[config.mk]
export PLATFORM = ihp-sg13g2
export DESIGN_NAME = apb_master_bridge_flat
export DESIGN_NICKNAME = d
export VERILOG_FILES = /design/src/rtl/apb_master_bridge_if.sv /design/src/rtl/apb_master_bridge.sv /design/src/flat_wrapper.sv
export SDC_FILE = /design/constraint.sdc
export NUM_CORES = 1
export LEC_CHECK = 0
export ABC_CLOCK_PERIOD_IN_PS = 5310
export BUFFER_PORTS_ARGS = -buffer_cell sg13g2_buf_2
export CAP_MARGIN = 10
export CORE_ASPECT_RATIO = 0.8
export CORE_MARGIN = 20
export CORE_UTILIZATION = 48
export DETAILED_ROUTE_END_ITERATION = 10
export PLACE_DENSITY = 0.91
export SLEW_MARGIN = 20
export SYNTH_ARGS = -nofsm -noshare
export SYNTH_HDL_FRONTEND = slang
export SYNTH_SLANG_ARGS = --single-unit
[constraint.sdc]
create_clock -name PCLK -period 5.31 [get_ports PCLK]
set_clock_uncertainty 0.05 [all_clocks]
set_input_delay 1.062 -clock PCLK [delete_from_list [all_inputs] [get_ports PCLK]]
set_output_delay 1.062 -clock PCLK [all_outputs]
set_load 0.02 [all_outputs]
[src/rtl/apb_master_bridge_if.sv]
// Host request/response port plus APB requester signals for apb_master_bridge.
interface apb_master_bridge_if #(
    parameter int unsigned DATA_W = 64,
    parameter int unsigned ADDR_W = 64
);
    logic              req_valid;
    logic              req_ready;
    logic              req_write;
    logic [ADDR_W-1:0] req_addr;
    logic [DATA_W-1:0] req_wdata;
    logic              resp_valid;
    logic [DATA_W-1:0] resp_rdata;
    logic              resp_err;
    logic              cs;
    logic              PSEL1;
    logic              PSEL2;
    logic              PENABLE;
    logic              PWRITE;
    logic [ADDR_W-1:0] PADDR;
    logic [DATA_W-1:0] PWDATA;
    logic [DATA_W-1:0] PRDATA;
    logic              PREADY;
    logic              slverr;

    modport master (
        input  req_valid, req_write, req_addr, req_wdata, PRDATA, PREADY, slverr,
        output req_ready, resp_valid, resp_rdata, resp_err,
               cs, PSEL1, PSEL2, PENABLE, PWRITE, PADDR, PWDATA
    );

    modport slave (
        output req_valid, req_write, req_addr, req_wdata, PRDATA, PREADY, slverr,
        input  req_ready, resp_valid, resp_rdata, resp_err,
               cs, PSEL1, PSEL2, PENABLE, PWRITE, PADDR, PWDATA
    );
endinterface

[src/rtl/apb_master_bridge.sv]
// Single-outstanding APB requester: host valid/ready in, SETUP/ACCESS out,
// one-cycle response strobe with slave error or timeout.
module apb_master_bridge #(
    parameter int unsigned DATA_W  = 64,
    parameter int unsigned ADDR_W  = 64,
    parameter int unsigned SEL_LSB = 6,
    parameter int unsigned TIMEOUT = 16
) (
    input  logic                 PCLK,
    input  logic                 PRESETn,
    apb_master_bridge_if.master  bus
);
    localparam int unsigned CNT_W = $clog2(TIMEOUT + 1);
    localparam logic [CNT_W-1:0] CNT_MAX  = CNT_W'(TIMEOUT);
    localparam logic [CNT_W-1:0] CNT_LAST = CNT_W'(TIMEOUT - 1);

    typedef enum logic [1:0] {
        IDLE   = 2'd0,
        SETUP  = 2'd1,
        ACCESS = 2'd2
    } state_t;

    state_t           state;
    logic [CNT_W-1:0] wait_cnt;
    logic             accept;
    logic             ready_qual;

    assign bus.req_ready = (state == IDLE) && !PRESETn;
    assign accept        = bus.req_valid && bus.req_ready;
    // The first ACCESS cycle may still see the previous transfer's PREADY.
    assign ready_qual    = bus.PREADY && (wait_cnt != '0);

    always_ff @(posedge PCLK or posedge PRESETn) begin
        if (PRESETn) begin
            state          <= IDLE;
            wait_cnt       <= '0;
            bus.resp_valid <= 1'b0;
            bus.resp_rdata <= '0;
            bus.resp_err   <= 1'b0;
            bus.cs         <= 1'b0;
            bus.PSEL1      <= 1'b0;
            bus.PSEL2      <= 1'b0;
            bus.PENABLE    <= 1'b0;
            bus.PWRITE     <= 1'b0;
            bus.PADDR      <= '0;
            bus.PWDATA     <= '0;
        end else begin
            case (state)
                IDLE: begin
                    bus.resp_valid <= 1'b0;
                    if (accept) begin
                        bus.cs      <= 1'b1;
                        bus.PENABLE <= 1'b0;
                        bus.PSEL1   <= bus.req_addr[SEL_LSB];
                        bus.PSEL2   <= bus.req_addr[SEL_LSB+1];
                        bus.PWRITE  <= bus.req_write;
                        bus.PADDR   <= ADDR_W'(bus.req_addr[SEL_LSB-1:0]);
                        bus.PWDATA  <= bus.req_wdata;
                        state       <= SETUP;
                    end
                end
                SETUP: begin
                    bus.PENABLE <= 1'b1;
                    wait_cnt    <= '0;
                    state       <= ACCESS;
                end
                ACCESS: begin
                    if (wait_cnt != CNT_MAX) begin
                        wait_cnt <= wait_cnt + CNT_W'(1);
                    end
                    if (ready_qual) begin
                        bus.resp_valid <= 1'b1;
                        bus.resp_err   <= bus.slverr;
                        bus.resp_rdata <= (!bus.PWRITE && !bus.slverr) ? bus.PRDATA : '0;
                        bus.cs         <= 1'b0;
                        bus.PENABLE    <= 1'b0;
                        state          <= IDLE;
                    end else if (wait_cnt == CNT_LAST) begin
                        // No slave answered in time: report an error with zero data.
                        bus.resp_valid <= 1'b1;
                        bus.resp_err   <= 1'b1;
                        bus.resp_rdata <= '0;
                        bus.cs         <= 1'b0;
                        bus.PENABLE    <= 1'b0;
                        state          <= IDLE;
                    end
                end
                default: begin
                    state <= IDLE;
                end
            endcase
        end
    end
endmodule

[src/flat_wrapper.sv]
// flat-port wrapper written by rule: the top's interface ports become plain ports
module apb_master_bridge_flat 
#(
    parameter int unsigned DATA_W  = 64,
    parameter int unsigned ADDR_W  = 64,
    parameter int unsigned SEL_LSB = 6,
    parameter int unsigned TIMEOUT = 16
)
  (PCLK, PRESETn, bus_req_valid, bus_req_write, bus_req_addr, bus_req_wdata, bus_PRDATA, bus_PREADY, bus_slverr, bus_req_ready, bus_resp_valid, bus_resp_rdata, bus_resp_err, bus_cs, bus_PSEL1, bus_PSEL2, bus_PENABLE, bus_PWRITE, bus_PADDR, bus_PWDATA);
  apb_master_bridge_if #(.DATA_W(DATA_W), .ADDR_W(ADDR_W)) bus_i ();
  input  logic PCLK;
  input  logic PRESETn;
  input wire logic [$bits(bus_i.req_valid)-1:0] bus_req_valid;
  input wire logic [$bits(bus_i.req_write)-1:0] bus_req_write;
  input wire logic [$bits(bus_i.req_addr)-1:0] bus_req_addr;
  input wire logic [$bits(bus_i.req_wdata)-1:0] bus_req_wdata;
  input wire logic [$bits(bus_i.PRDATA)-1:0] bus_PRDATA;
  input wire logic [$bits(bus_i.PREADY)-1:0] bus_PREADY;
  input wire logic [$bits(bus_i.slverr)-1:0] bus_slverr;
  output wire logic [$bits(bus_i.req_ready)-1:0] bus_req_ready;
  output wire logic [$bits(bus_i.resp_valid)-1:0] bus_resp_valid;
  output wire logic [$bits(bus_i.resp_rdata)-1:0] bus_resp_rdata;
  output wire logic [$bits(bus_i.resp_err)-1:0] bus_resp_err;
  output wire logic [$bits(bus_i.cs)-1:0] bus_cs;
  output wire logic [$bits(bus_i.PSEL1)-1:0] bus_PSEL1;
  output wire logic [$bits(bus_i.PSEL2)-1:0] bus_PSEL2;
  output wire logic [$bits(bus_i.PENABLE)-1:0] bus_PENABLE;
  output wire logic [$bits(bus_i.PWRITE)-1:0] bus_PWRITE;
  output wire logic [$bits(bus_i.PADDR)-1:0] bus_PADDR;
  output wire logic [$bits(bus_i.PWDATA)-1:0] bus_PWDATA;
  assign bus_i.req_valid = bus_req_valid;
  assign bus_i.req_write = bus_req_write;
  assign bus_i.req_addr = bus_req_addr;
  assign bus_i.req_wdata = bus_req_wdata;
  assign bus_i.PRDATA = bus_PRDATA;
  assign bus_i.PREADY = bus_PREADY;
  assign bus_i.slverr = bus_slverr;
  assign bus_req_ready = bus_i.req_ready;
  assign bus_resp_valid = bus_i.resp_valid;
  assign bus_resp_rdata = bus_i.resp_rdata;
  assign bus_resp_err = bus_i.resp_err;
  assign bus_cs = bus_i.cs;
  assign bus_PSEL1 = bus_i.PSEL1;
  assign bus_PSEL2 = bus_i.PSEL2;
  assign bus_PENABLE = bus_i.PENABLE;
  assign bus_PWRITE = bus_i.PWRITE;
  assign bus_PADDR = bus_i.PADDR;
  assign bus_PWDATA = bus_i.PWDATA;
  apb_master_bridge #(.DATA_W(DATA_W), .ADDR_W(ADDR_W), .SEL_LSB(SEL_LSB), .TIMEOUT(TIMEOUT)) u_core (.PCLK(PCLK), .PRESETn(PRESETn), .bus(bus_i));
endmodule
==> flow_metrics.env, run 1 <==
export IMPL_syn_inst=569
export IMPL_clk_latency_ns=0.37
export IMPL_yosys_area_share_xor_xnor=0
export IMPL_start_util=0.491
export IMPL_leakagePower_nw=740
export IMPL_max_slew_margin_rel=0.814
export IMPL_routed_wl_um=28900
export IMPL_routedWlPerCell_um=30.8
export IMPL_place_congestion=0.607
export IMPL_crit_type="in2reg"
export IMPL_clock_sinks=148
export IMPL_crit_fanout=8
export IMPL_place_inst=877
export IMPL_finalWorstSetupSlack_ns=2.77
export IMPL_clkPwrFrac=0.266
export IMPL_postCtsHoldBufs=0
export IMPL_path_buf_inv=5
export IMPL_netlist_area_um2=12900
export IMPL_drc_errors=0
export IMPL_dp_slack_ns=2.40
export IMPL_finalHoldViolations=0
export IMPL_cts_path_max_buffers=3
export IMPL_cp_end_kind="flop"
export IMPL_dr_pass1_iters=4
export IMPL_layout_cell_area_non_filler_um2=16600
export IMPL_violations="fanout limit"
export IMPL_critPathSlowestCell="buf_1"
export IMPL_rsz0062_at_grt="no"
export IMPL_power_mw=4.81
export IMPL_critPathLaunchType="input port"
export IMPL_ios=398
export IMPL_instances_no_fill=938
export IMPL_grt_max_degree=17
export IMPL_grt_total_usage=0.0906
export IMPL_cts_resized=0
export IMPL_cp_top_family="buffers and inverters"
export IMPL_vias=4936
export IMPL_htree_levels=5
export IMPL_nets=1126
export IMPL_clk_pin_slew_ns=0.03
export IMPL_grt_pass1_wl_um=42200
export IMPL_dp_hpwl_um=23500
export IMPL_drv_fanout=1
export IMPL_layout_drive_gt1_share=0.413
export IMPL_tapCellCount=0
export IMPL_overflow=0
export IMPL_status="finished with violations"
export IMPL_synth_mux_area_frac=0.194
export IMPL_power_density_nw_per_um2=290
export IMPL_metal4_length_um=405
export IMPL_antenna_diode_count=0
export IMPL_yosysSeqAreaShare=0.563
export IMPL_ys_types=26
export IMPL_dieWidth_um=223
export IMPL_synth_comb_area_leader="multiplexers"
export IMPL_rows=38
export IMPL_grt_pass1_vias=5509
export IMPL_metal2Wirelength_um=16600
export IMPL_crit_path_frequent_cell="buf_1"
export IMPL_core_um2=26300
export IMPL_clock_root_buffer="buf_8"
export IMPL_multi_input_area_um2=3930
export IMPL_final_antenna_net_count=0
export IMPL_path_cells="buf_2 > a21oi_2 > nor3_2 > buf_1 > buf_1 > buf_1 > buf_1 > mux2_1"
export IMPL_die_y_um=187
export IMPL_portBuffers=283
export IMPL_p_comb_frac=0.255
export IMPL_slowest_delay_ns=0.27
export IMPL_tightest_slew_ns=0.466
export IMPL_p_seq_frac=0.479
export IMPL_fillers=1242
export IMPL_arrival_ns=2.72
export IMPL_yosys_area_share_simple=0.0945
export IMPL_wl_metal3_um=11900
export IMPL_tns_ns=0
export IMPL_post_synth_cell_area_avg_um2=22.7
export IMPL_finalSetupViolCount=0
export IMPL_synthToLayoutAreaGrowth_pct=28.8
export IMPL_place_area_um2=15000
export IMPL_fin_crit_sh=0.478
export IMPL_hp_class="reg2reg"
export IMPL_viasPerCell=5.26
export IMPL_antenna_found_initial=0
export IMPL_crit_required_ns=5.49
export IMPL_peakVddDrop_mv=2.46
export IMPL_cts_setup_buffers=0
export IMPL_synth_compound_area_share=0.0163
export IMPL_fmax_ghz=0.394
export IMPL_cellInternalPower_mw=3.59
export IMPL_first_iter_violations=204
export IMPL_cap_violations=0
export IMPL_final_max_slew_viol_count=0
export IMPL_ff_latch_area_um2=7250
export IMPL_finalWorstPathRequiredPeriod_ns=2.54
export IMPL_p_sw_frac=0.254
export IMPL_synth_ff_type="dfrbpq_1"
export IMPL_cts_buffers=49
export IMPL_die_area_um2=41600
export IMPL_yosysWarnings=1
export IMPL_p_sw_mw=1.22
export IMPL_cts_tree="built"
export IMPL_synth_seq_cells=148
-- worst reg2reg max path: cells and delay by family (launching register included) --
kind | cells | stage delay [ns]
AOI/OAI and AO/OA | 1 | 0.09
buffers and inverters | 4 | 1.05
DFF | 1 | 0.25
muxes | 1 | 0.22
and+or+nand+nor | 2 | 0.41
-- cell usage in the layout (no fill, tap or decap) --
master and n:
buf_2 283, dfrbpq_1 148, mux2_1 138, inv_1 83, buf_1 64, tielo 58
nor3_2 51, buf_8 33, nor3_1 18, buf_16 16, o21ai_1 12, a21oi_1 5
nand2_1 5, nor2_1 4, nand3_1 4, nor2b_1 3, or4_1 2, and2_1 2
a21oi_2 2, nand4_1 2, inv_2 1, nand2_2 1, or3_1 1, a221oi_1 1
a21o_1 1
-- synthesized netlist by cell type (5+ instances only) --
master / n / share of area
dfrbpq_1: 148 / 0.56
mux2_1: 138 / 0.19
inv_1: 71 / 0.030
buf_1: 62 / 0.035
nor3_2: 51 / 0.065
nor3_1: 18 / 0.013
buf_4: 14 / 0.016
o21ai_1: 12 / 0.0084
buf_16: 11 / 0.039
a21oi_1: 5 / 0.0035
buf_8: 5 / 0.0091
nand2_1: 5 / 0.0028
-- layer usage --
layer / GRT usage / share of wire / vias up
Metal1: - / - / 2631
Metal3: 0.139 / 0.41 / 52
Metal5: 0 / 0.00014 / -
Metal2: 0.234 / 0.57 / 2249
Metal4: 0.00175 / 0.014 / 4
-- through the flow --
step | util | hold slack, ns
2_1_floorplan | - | 0.275
3_3_place_gp | 0.572 | 0.230
3_5_place_dp | 0.572 | 0.235
4_1_cts | 0.632 | 0.244
5_1_grt | 0.632 | 0.274
6_report | 0.632 | 0.244
-- final cells by class --
cell class / count / share of cell area
flip-flops and latches: 148 / 0.437
multi-input cells: 252 / 0.237
repair buffers: 347 / 0.183
clock buffers: 49 / 0.0906
tie cells: 58 / 0.0254
inverters: 72 / 0.0237
clock inverters: 12 / 0.00394
-- power groups by stage --
stage | sequential (mW) | combinational [mW] | clock, mW
after floorplan | 2.53 | 0.609 | 0
after global routing | 2.34 | 1.31 | 1.35
after CTS | 2.31 | 1.24 | 1.29
after global placement | 2.30 | 1.21 | 0
final | 2.30 | 1.23 | 1.28
after detailed placement | 2.31 | 1.24 | 0
-- worst paths after layout --
path	startpoint	to	slack, ns	depth (start not counted)
hold reg to reg	u_core.bus.resp_valid	u_core.bus.resp_valid	0.24	2
setup reg to reg	u_core.wait_cnt[1]	u_core.bus.resp_rdata[14]	3.12	8
hold / removal	u_core.bus.resp_valid	u_core.bus.resp_valid	0.24	2
max in group asynchronous	PRESETn	u_core.bus.PWDATA[32]	3.04	7
min in group asynchronous	PRESETn	u_core.state[1]	0.94	2
setup / recovery	bus_PREADY	u_core.bus.resp_rdata[14]	2.77	8
-- logic make-up after synthesis --
group                  count (synthesis)
AOI/OAI and AO/OA                     21
buffers and inverters                168
DFF                                  148
muxes                                138
other                                  1
and+or+nand+nor                       93
-- sequential cells by signal, indices dropped and copies added, names as in the netlist --
signal,cells
u_core.bus.PADDR,6
u_core.bus.resp_err,1
u_core.bus.resp_valid,1
u_core.bus.PSEL2,1
u_core.state,2
u_core.wait_cnt,5
u_core.bus.PSEL1,1
u_core.bus.resp_rdata,64
u_core.bus.PENABLE,1
u_core.bus.cs,1
u_core.bus.PWDATA,64
u_core.bus.PWRITE,1
(Power assumes the default switching activity.)
==> run 2: changes to the inputs <==
ABC_AREA = 1   (was not set)
ABC_CLOCK_PERIOD_IN_PS = 2700   (was 5310)
CORE_UTILIZATION = 47   (was 48)
clock period = 2.7 ns   (was 5.31 ns; I/O delays follow)
==> run 2 against run 1 <==
Against the previous run: the flow still finishes with violations (fanout limit); clock power up 98%; critical path depth up 3; first-iteration DRC count up 36%; critical path type is now reg2reg; largest cell class unchanged.
==> flow_metrics.env, run 2 <==
export IMPL_status="finished with violations"
export IMPL_violations="fanout limit"
export IMPL_rr_endpoint="u_core.bus.resp_rdata[41]"
export IMPL_layout_cell_area_non_filler_um2=16500
export IMPL_reg_top3="u_core.bus.PWDATA x64, u_core.bus.resp_rdata x64, u_core.bus.PADDR x6"
export IMPL_max_slew_margin_rel=0.884
export IMPL_tightest_slew_ns=0.291
export IMPL_place_area_um2=14900
export IMPL_peakVddDrop_mv=9.93
export IMPL_synth_area_leaders="dfrbpq_1 (60%), nand2_1 (12%), mux2_1 (11%), nor3_1 (4.9%), buf_1 (4.2%)"
export IMPL_netlist_area_um2=12100
export IMPL_clk_pin_slew_ns=0.02
export IMPL_routed_wl_um=30600
export IMPL_rsz0062_at_grt="no"
export IMPL_clock_root_buffer="buf_8"
export IMPL_dr_pass1_iters=4
export IMPL_final_max_slew_viol_count=0
export IMPL_leakagePower_nw=673
export IMPL_cap_violations=0
export IMPL_slowest_delay_ns=0.21
export IMPL_finalWorstSetupSlack_ns=0.897
export IMPL_reg2reg_depth=11
export IMPL_crit_path_frequent_cell="buf_1"
export IMPL_crit_start="u_core.wait_cnt[0]"
export IMPL_synth_seq_cells=148
export IMPL_clkPwrFrac=0.265
export IMPL_die_area_um2=40400
export IMPL_first_iter_violations=278
export IMPL_tapCellCount=0
export IMPL_rows=37
export IMPL_post_synth_cell_area_avg_um2=17.5
export IMPL_synthToLayoutAreaGrowth_pct=35.8
export IMPL_power_density_nw_per_um2=579
export IMPL_synthTopCellsByCount="nand2_1 (204), dfrbpq_1 (148), inv_1 (76)"
export IMPL_nets=1265
export IMPL_finalWorstPathRequiredPeriod_ns=1.80
export IMPL_final_common_cell="buf_2"
export IMPL_routedWlPerCell_um=28.4
export IMPL_place_congestion=0.613
export IMPL_antenna_found_initial=0
export IMPL_layout_drive_gt1_share=0.317
export IMPL_p_sw_frac=0.263
export IMPL_vias=5725
export IMPL_cts_tree="built"
export IMPL_syn_inst=692
export IMPL_fin_crit_sh=0.668
export IMPL_crit_type="reg2reg"
export IMPL_p_sw_mw=2.51
export IMPL_final_antenna_net_count=0
export IMPL_yosysWarnings=1
export IMPL_critPathSlowestCell="dfrbpq_1"
export IMPL_drc_errors=0
export IMPL_cp_endpoint="u_core.bus.resp_rdata[41]"
export IMPL_synth_area_leader_cell="dfrbpq_1"
export IMPL_cts_buffers=49
export IMPL_crit_required_ns=2.89
export IMPL_path_cells="nor2_2 > nand3_1 > nand2_1 > buf_1 > nand2_2 > nand2_2 > buf_1 > buf_1 > buf_1 > nand2_1 > nand2_1"
export IMPL_cp_end_kind="flop"
export IMPL_start_util=0.485
export IMPL_die_y_um=184
export IMPL_cts_resized=0
export IMPL_clk_latency_ns=0.36
export IMPL_finalHoldViolations=0
export IMPL_cts_path_max_buffers=3
export IMPL_p_comb_frac=0.256
export IMPL_htree_levels=5
export IMPL_path_buf_inv=4
export IMPL_overflow=0
export IMPL_grt_pass1_wl_um=45300
export IMPL_critPathLaunchType="flop"
export IMPL_cellInternalPower_mw=7.03
export IMPL_power_mw=9.54
export IMPL_dp_hpwl_um=24600
export IMPL_yosysSeqAreaShare=0.597
export IMPL_ys_types=19
export IMPL_cp_top_family="buffers and inverters"
export IMPL_grt_max_degree=17
export IMPL_holdCritStartpoint="u_core.bus.resp_err"
export IMPL_arrival_ns=1.99
export IMPL_postCtsHoldBufs=0
export IMPL_drv_fanout=1
export IMPL_portBuffers=283
export IMPL_synth_ff_type="dfrbpq_1"
export IMPL_final_cell_mix="buf_2 (284), nand2_1 (204), dfrbpq_1 (148), inv_1 (87), buf_1 (78)"
export IMPL_clock_sinks=148
export IMPL_antenna_diode_count=0
export IMPL_r2r_start="u_core.wait_cnt[0]"
export IMPL_synth_most_common_cell="nand2_1"
export IMPL_viasPerCell=5.32
export IMPL_grt_pass1_vias=6003
export IMPL_ios=398
export IMPL_dp_slack_ns=0.778
export IMPL_dieWidth_um=220
export IMPL_r2r_setup_slack_ns=0.90
export IMPL_hp_class="reg2reg"
export IMPL_yosys_area_top_type_share=0.597
export IMPL_core_um2=25000
export IMPL_crit_fanout=8
export IMPL_finalSetupViolCount=0
export IMPL_path_depth=11
export IMPL_fmax_ghz=0.555
export IMPL_grt_total_usage=0.0993
export IMPL_cts_setup_buffers=0
export IMPL_tns_ns=0
export IMPL_fillers=1155
export IMPL_p_seq_frac=0.479
-- run 2: cell type report --
type	instances	area, um^2	share of cell area
timing repair buffer	362	3140	0.191
inverter	76	415	0.0252
clock inverter	12	65.3	0.00396
multi-input combinational	372	3680	0.223
clock buffer	49	1500	0.0913
tie	58	421	0.0255
sequential	148	7250	0.440
-- run 2: cell families after synthesis --
kind of cell    after synthesis  share of synthesized area
mux                          73                      0.109
buf+inv                     171                     0.0988
flops                       148                      0.597
other cells                   1                   0.000598
compound gates               12                    0.00942
simple gates                287                      0.185
-- run 2: per-layer routing --
layer   routed length (um)  vias to the layer above  GRT usage
Metal3               12300                      159      0.143
Metal1                   -                     2944          -
Metal4                1110                        0    0.00629
Metal5                   0                        -          0
Metal2               17200                     2622      0.263
-- run 2: tightest hold or removal path: cells and delay by family, from the launching register on --
family	cells	cell delay [ns]
flip-flops	1	0.17
AND/OR/NAND/NOR	2	0.08
-- run 2: through the flow --
| step | hold slack (ns) | cells | util |
|---|---|---|---|
| finish | 0.237 | 1077 | 0.658 |
| global route | 0.250 | 1077 | 0.658 |
| CTS | 0.238 | 1077 | 0.658 |
| detailed placement | 0.231 | 1016 | 0.595 |
| global placement | 0.227 | 1016 | 0.595 |
| floorplan | 0.251 | 749 | - |
-- run 2: worst min path at each step --
stage | to | slack, ns | cells past startpoint
CTS | u_core.bus.resp_err | 0.24 | 2
detailed placement | u_core.bus.resp_err | 0.23 | 2
global route | u_core.bus.resp_err | 0.25 | 2
floorplan | u_core.wait_cnt[0] | 0.25 | 1
finish | u_core.bus.resp_err | 0.24 | 2
global placement | u_core.bus.cs | 0.23 | 2
-- run 2: power groups by stage --
stage / combinational [mW] / clock [mW] / sequential (mW)
3_5_place_dp: 2.44 / 0 / 4.58
2_1_floorplan: 0.900 / 0 / 5.04
3_3_place_gp: 2.38 / 0 / 4.55
6_report: 2.44 / 2.53 / 4.57
4_1_cts: 2.46 / 2.55 / 4.57
5_1_grt: 2.64 / 2.66 / 4.64
==> run 3: changes to the inputs <==
ABC_CLOCK_PERIOD_IN_PS = 1800   (was 2700)
clock period = 1.8 ns   (was 2.7 ns; I/O delays follow)
==> run 3 against run 2 <==
Against the previous run: the run still ends with fanout limit unresolved; sequential share of layout area is 0.20 points lower; clock-buffer cell count did not move; first-iteration DRC count is 4.3% higher; critical path depth is 2 lower.
==> flow_metrics.env, run 3 (synthesis gave the netlist of run 2 again) <==
export IMPL_status="finished with violations"
export IMPL_violations="fanout limit"
export IMPL_critPathSlowestCell="buf_1"
export IMPL_place_congestion=0.612
export IMPL_antenna_found_initial=0
export IMPL_grt_total_usage=0.0976
export IMPL_dr_pass1_iters=4
export IMPL_path_buf_inv=2
export IMPL_cap_violations=0
export IMPL_final_cell_mix="buf_2 (291), nand2_1 (204), dfrbpq_1 (148), inv_1 (87), buf_1 (77)"
export IMPL_start_util=0.485
export IMPL_crit_fanout=8
export IMPL_path_cells="nor2_1 > nand3_1 > nand2_1 > nand2_2 > nand2_2 > buf_1 > buf_1 > nand2_1 > nand2_1"
export IMPL_synthToLayoutAreaGrowth_pct=36.4
export IMPL_die_area_um2=40400
export IMPL_drv_fanout=1
export IMPL_crit_required_ns=1.99
export IMPL_cts_tree="built"
export IMPL_tightest_slew_ns=0.283
export IMPL_die_y_um=184
export IMPL_tapCellCount=0
export IMPL_arrival_ns=1.71
export IMPL_portBuffers=283
export IMPL_max_slew_margin_rel=0.887
export IMPL_final_max_slew_viol_count=0
export IMPL_power_density_nw_per_um2=864
export IMPL_cts_setup_buffers=0
export IMPL_cp_top_family="simple AND/OR/NAND/NOR gates"
export IMPL_grt_pass1_wl_um=44600
export IMPL_grt_pass1_vias=5945
export IMPL_crit_type="reg2reg"
export IMPL_clock_sinks=148
export IMPL_cts_resized=0
export IMPL_routedWlPerCell_um=27.9
export IMPL_whs_ns=0.140
export IMPL_grt_max_degree=17
export IMPL_overflow=0
export IMPL_peakVddDrop_mv=13.2
export IMPL_routed_wl_um=30300
export IMPL_clk_pin_slew_ns=0.03
export IMPL_dieWidth_um=220
export IMPL_nets=1272
export IMPL_first_iter_violations=290
export IMPL_fin_crit_sh=0.844
export IMPL_critPathLaunchType="flop"
export IMPL_rows=37
export IMPL_clock_root_buffer="buf_8"
export IMPL_finalWorstSetupSlack_ns=0.281
export IMPL_hp_class="in2reg"
export IMPL_crit_path_frequent_cell="nand2_1"
export IMPL_fillers=1191
export IMPL_metal4_length_um=826
export IMPL_wl_metal3_um=12200
export IMPL_cp_end_kind="flop"
export IMPL_viasPerCell=5.18
export IMPL_antenna_diode_count=0
export IMPL_leakagePower_nw=663
export IMPL_tns_ns=0
export IMPL_finalWorstPathRequiredPeriod_ns=1.52
export IMPL_final_common_cell="buf_2"
export IMPL_dp_hpwl_um=24800
export IMPL_fmax_ghz=0.658
export IMPL_reg_top3="u_core.bus.PWDATA x64, u_core.bus.resp_rdata x64, u_core.bus.PADDR x6"
export IMPL_drc_errors=0
export IMPL_rsz0062_at_grt="no"
export IMPL_vias=5619
export IMPL_ios=398
export IMPL_metal2Wirelength_um=17200
export IMPL_postCtsHoldBufs=0
export IMPL_cts_buffers=49
export IMPL_htree_levels=5
export IMPL_clk_latency_ns=0.36
export IMPL_final_antenna_net_count=0
export IMPL_cts_path_max_buffers=3
export IMPL_layout_drive_gt1_share=0.322
export IMPL_slowest_delay_ns=0.19
export IMPL_dp_slack_ns=0.286
export IMPL_core_um2=25000
export IMPL_finalSetupViolCount=0
export IMPL_highest_layer="Metal5"
export IMPL_finalHoldViolations=0
run 3: cell count changes in the layout (fill, tap and decap cells not counted), sizes merged:
cell	previous run	this run
buf	411	418
run 3: per-layer routing:
layer / vias up / global-route usage
Metal5: - / 0
Metal1: 2963 / -
Metal3: 131 / 0.142
Metal4: 3 / 0.00309
Metal2: 2522 / 0.260
run 3: path summary, 6_finish.rpt:
path | start | cells after the start | end | slack, ns
worst min-delay path | bus_req_wdata[55] | 2 | u_core.bus.PWDATA[55] | 0.14
max in group asynchronous | PRESETn | 4 | u_core.bus.resp_rdata[36] | 0.99
worst max-delay path | u_core.wait_cnt[3] | 9 | u_core.bus.resp_rdata[37] | 0.28
worst min register to register | u_core.bus.resp_rdata[31] | 2 | u_core.bus.resp_rdata[31] | 0.24
worst max register to register | u_core.wait_cnt[3] | 9 | u_core.bus.resp_rdata[37] | 0.28
min in group asynchronous | PRESETn | 3 | u_core.bus.PWDATA[45] | 0.28
run 3: area by class of cell:
type / instances / area, um^2 / share of cell area
Multi-Input combinational cell: 372 / 3680 / 0.222
Inverter: 76 / 419 / 0.0253
Clock buffer: 49 / 1500 / 0.0909
Tie cell: 58 / 421 / 0.0254
Clock inverter: 12 / 65.3 / 0.00395
Sequential cell: 148 / 7250 / 0.438
Timing Repair Buffer: 369 / 3210 / 0.194
run 3: power breakdown:
part | internal (mW) | switching (mW) | total (mW)
Combinational | 1.54 | 2.14 | 3.67
Sequential | 6.37 | 0.480 | 6.85
Clock | 2.65 | 1.12 | 3.77
run 3: metrics by stage:
step / std cells / power [mW] / cell area [um^2] / utilization
floorplan: 749 / 8.90 / 12600 / -
global placement: 1023 / 10.4 / 15000 / 0.598
detailed placement: 1023 / 10.6 / 15000 / 0.598
CTS: 1084 / 14.4 / 16600 / 0.661
global route: 1084 / 14.9 / 16600 / 0.661
finish: 1084 / 14.3 / 16600 / 0.661
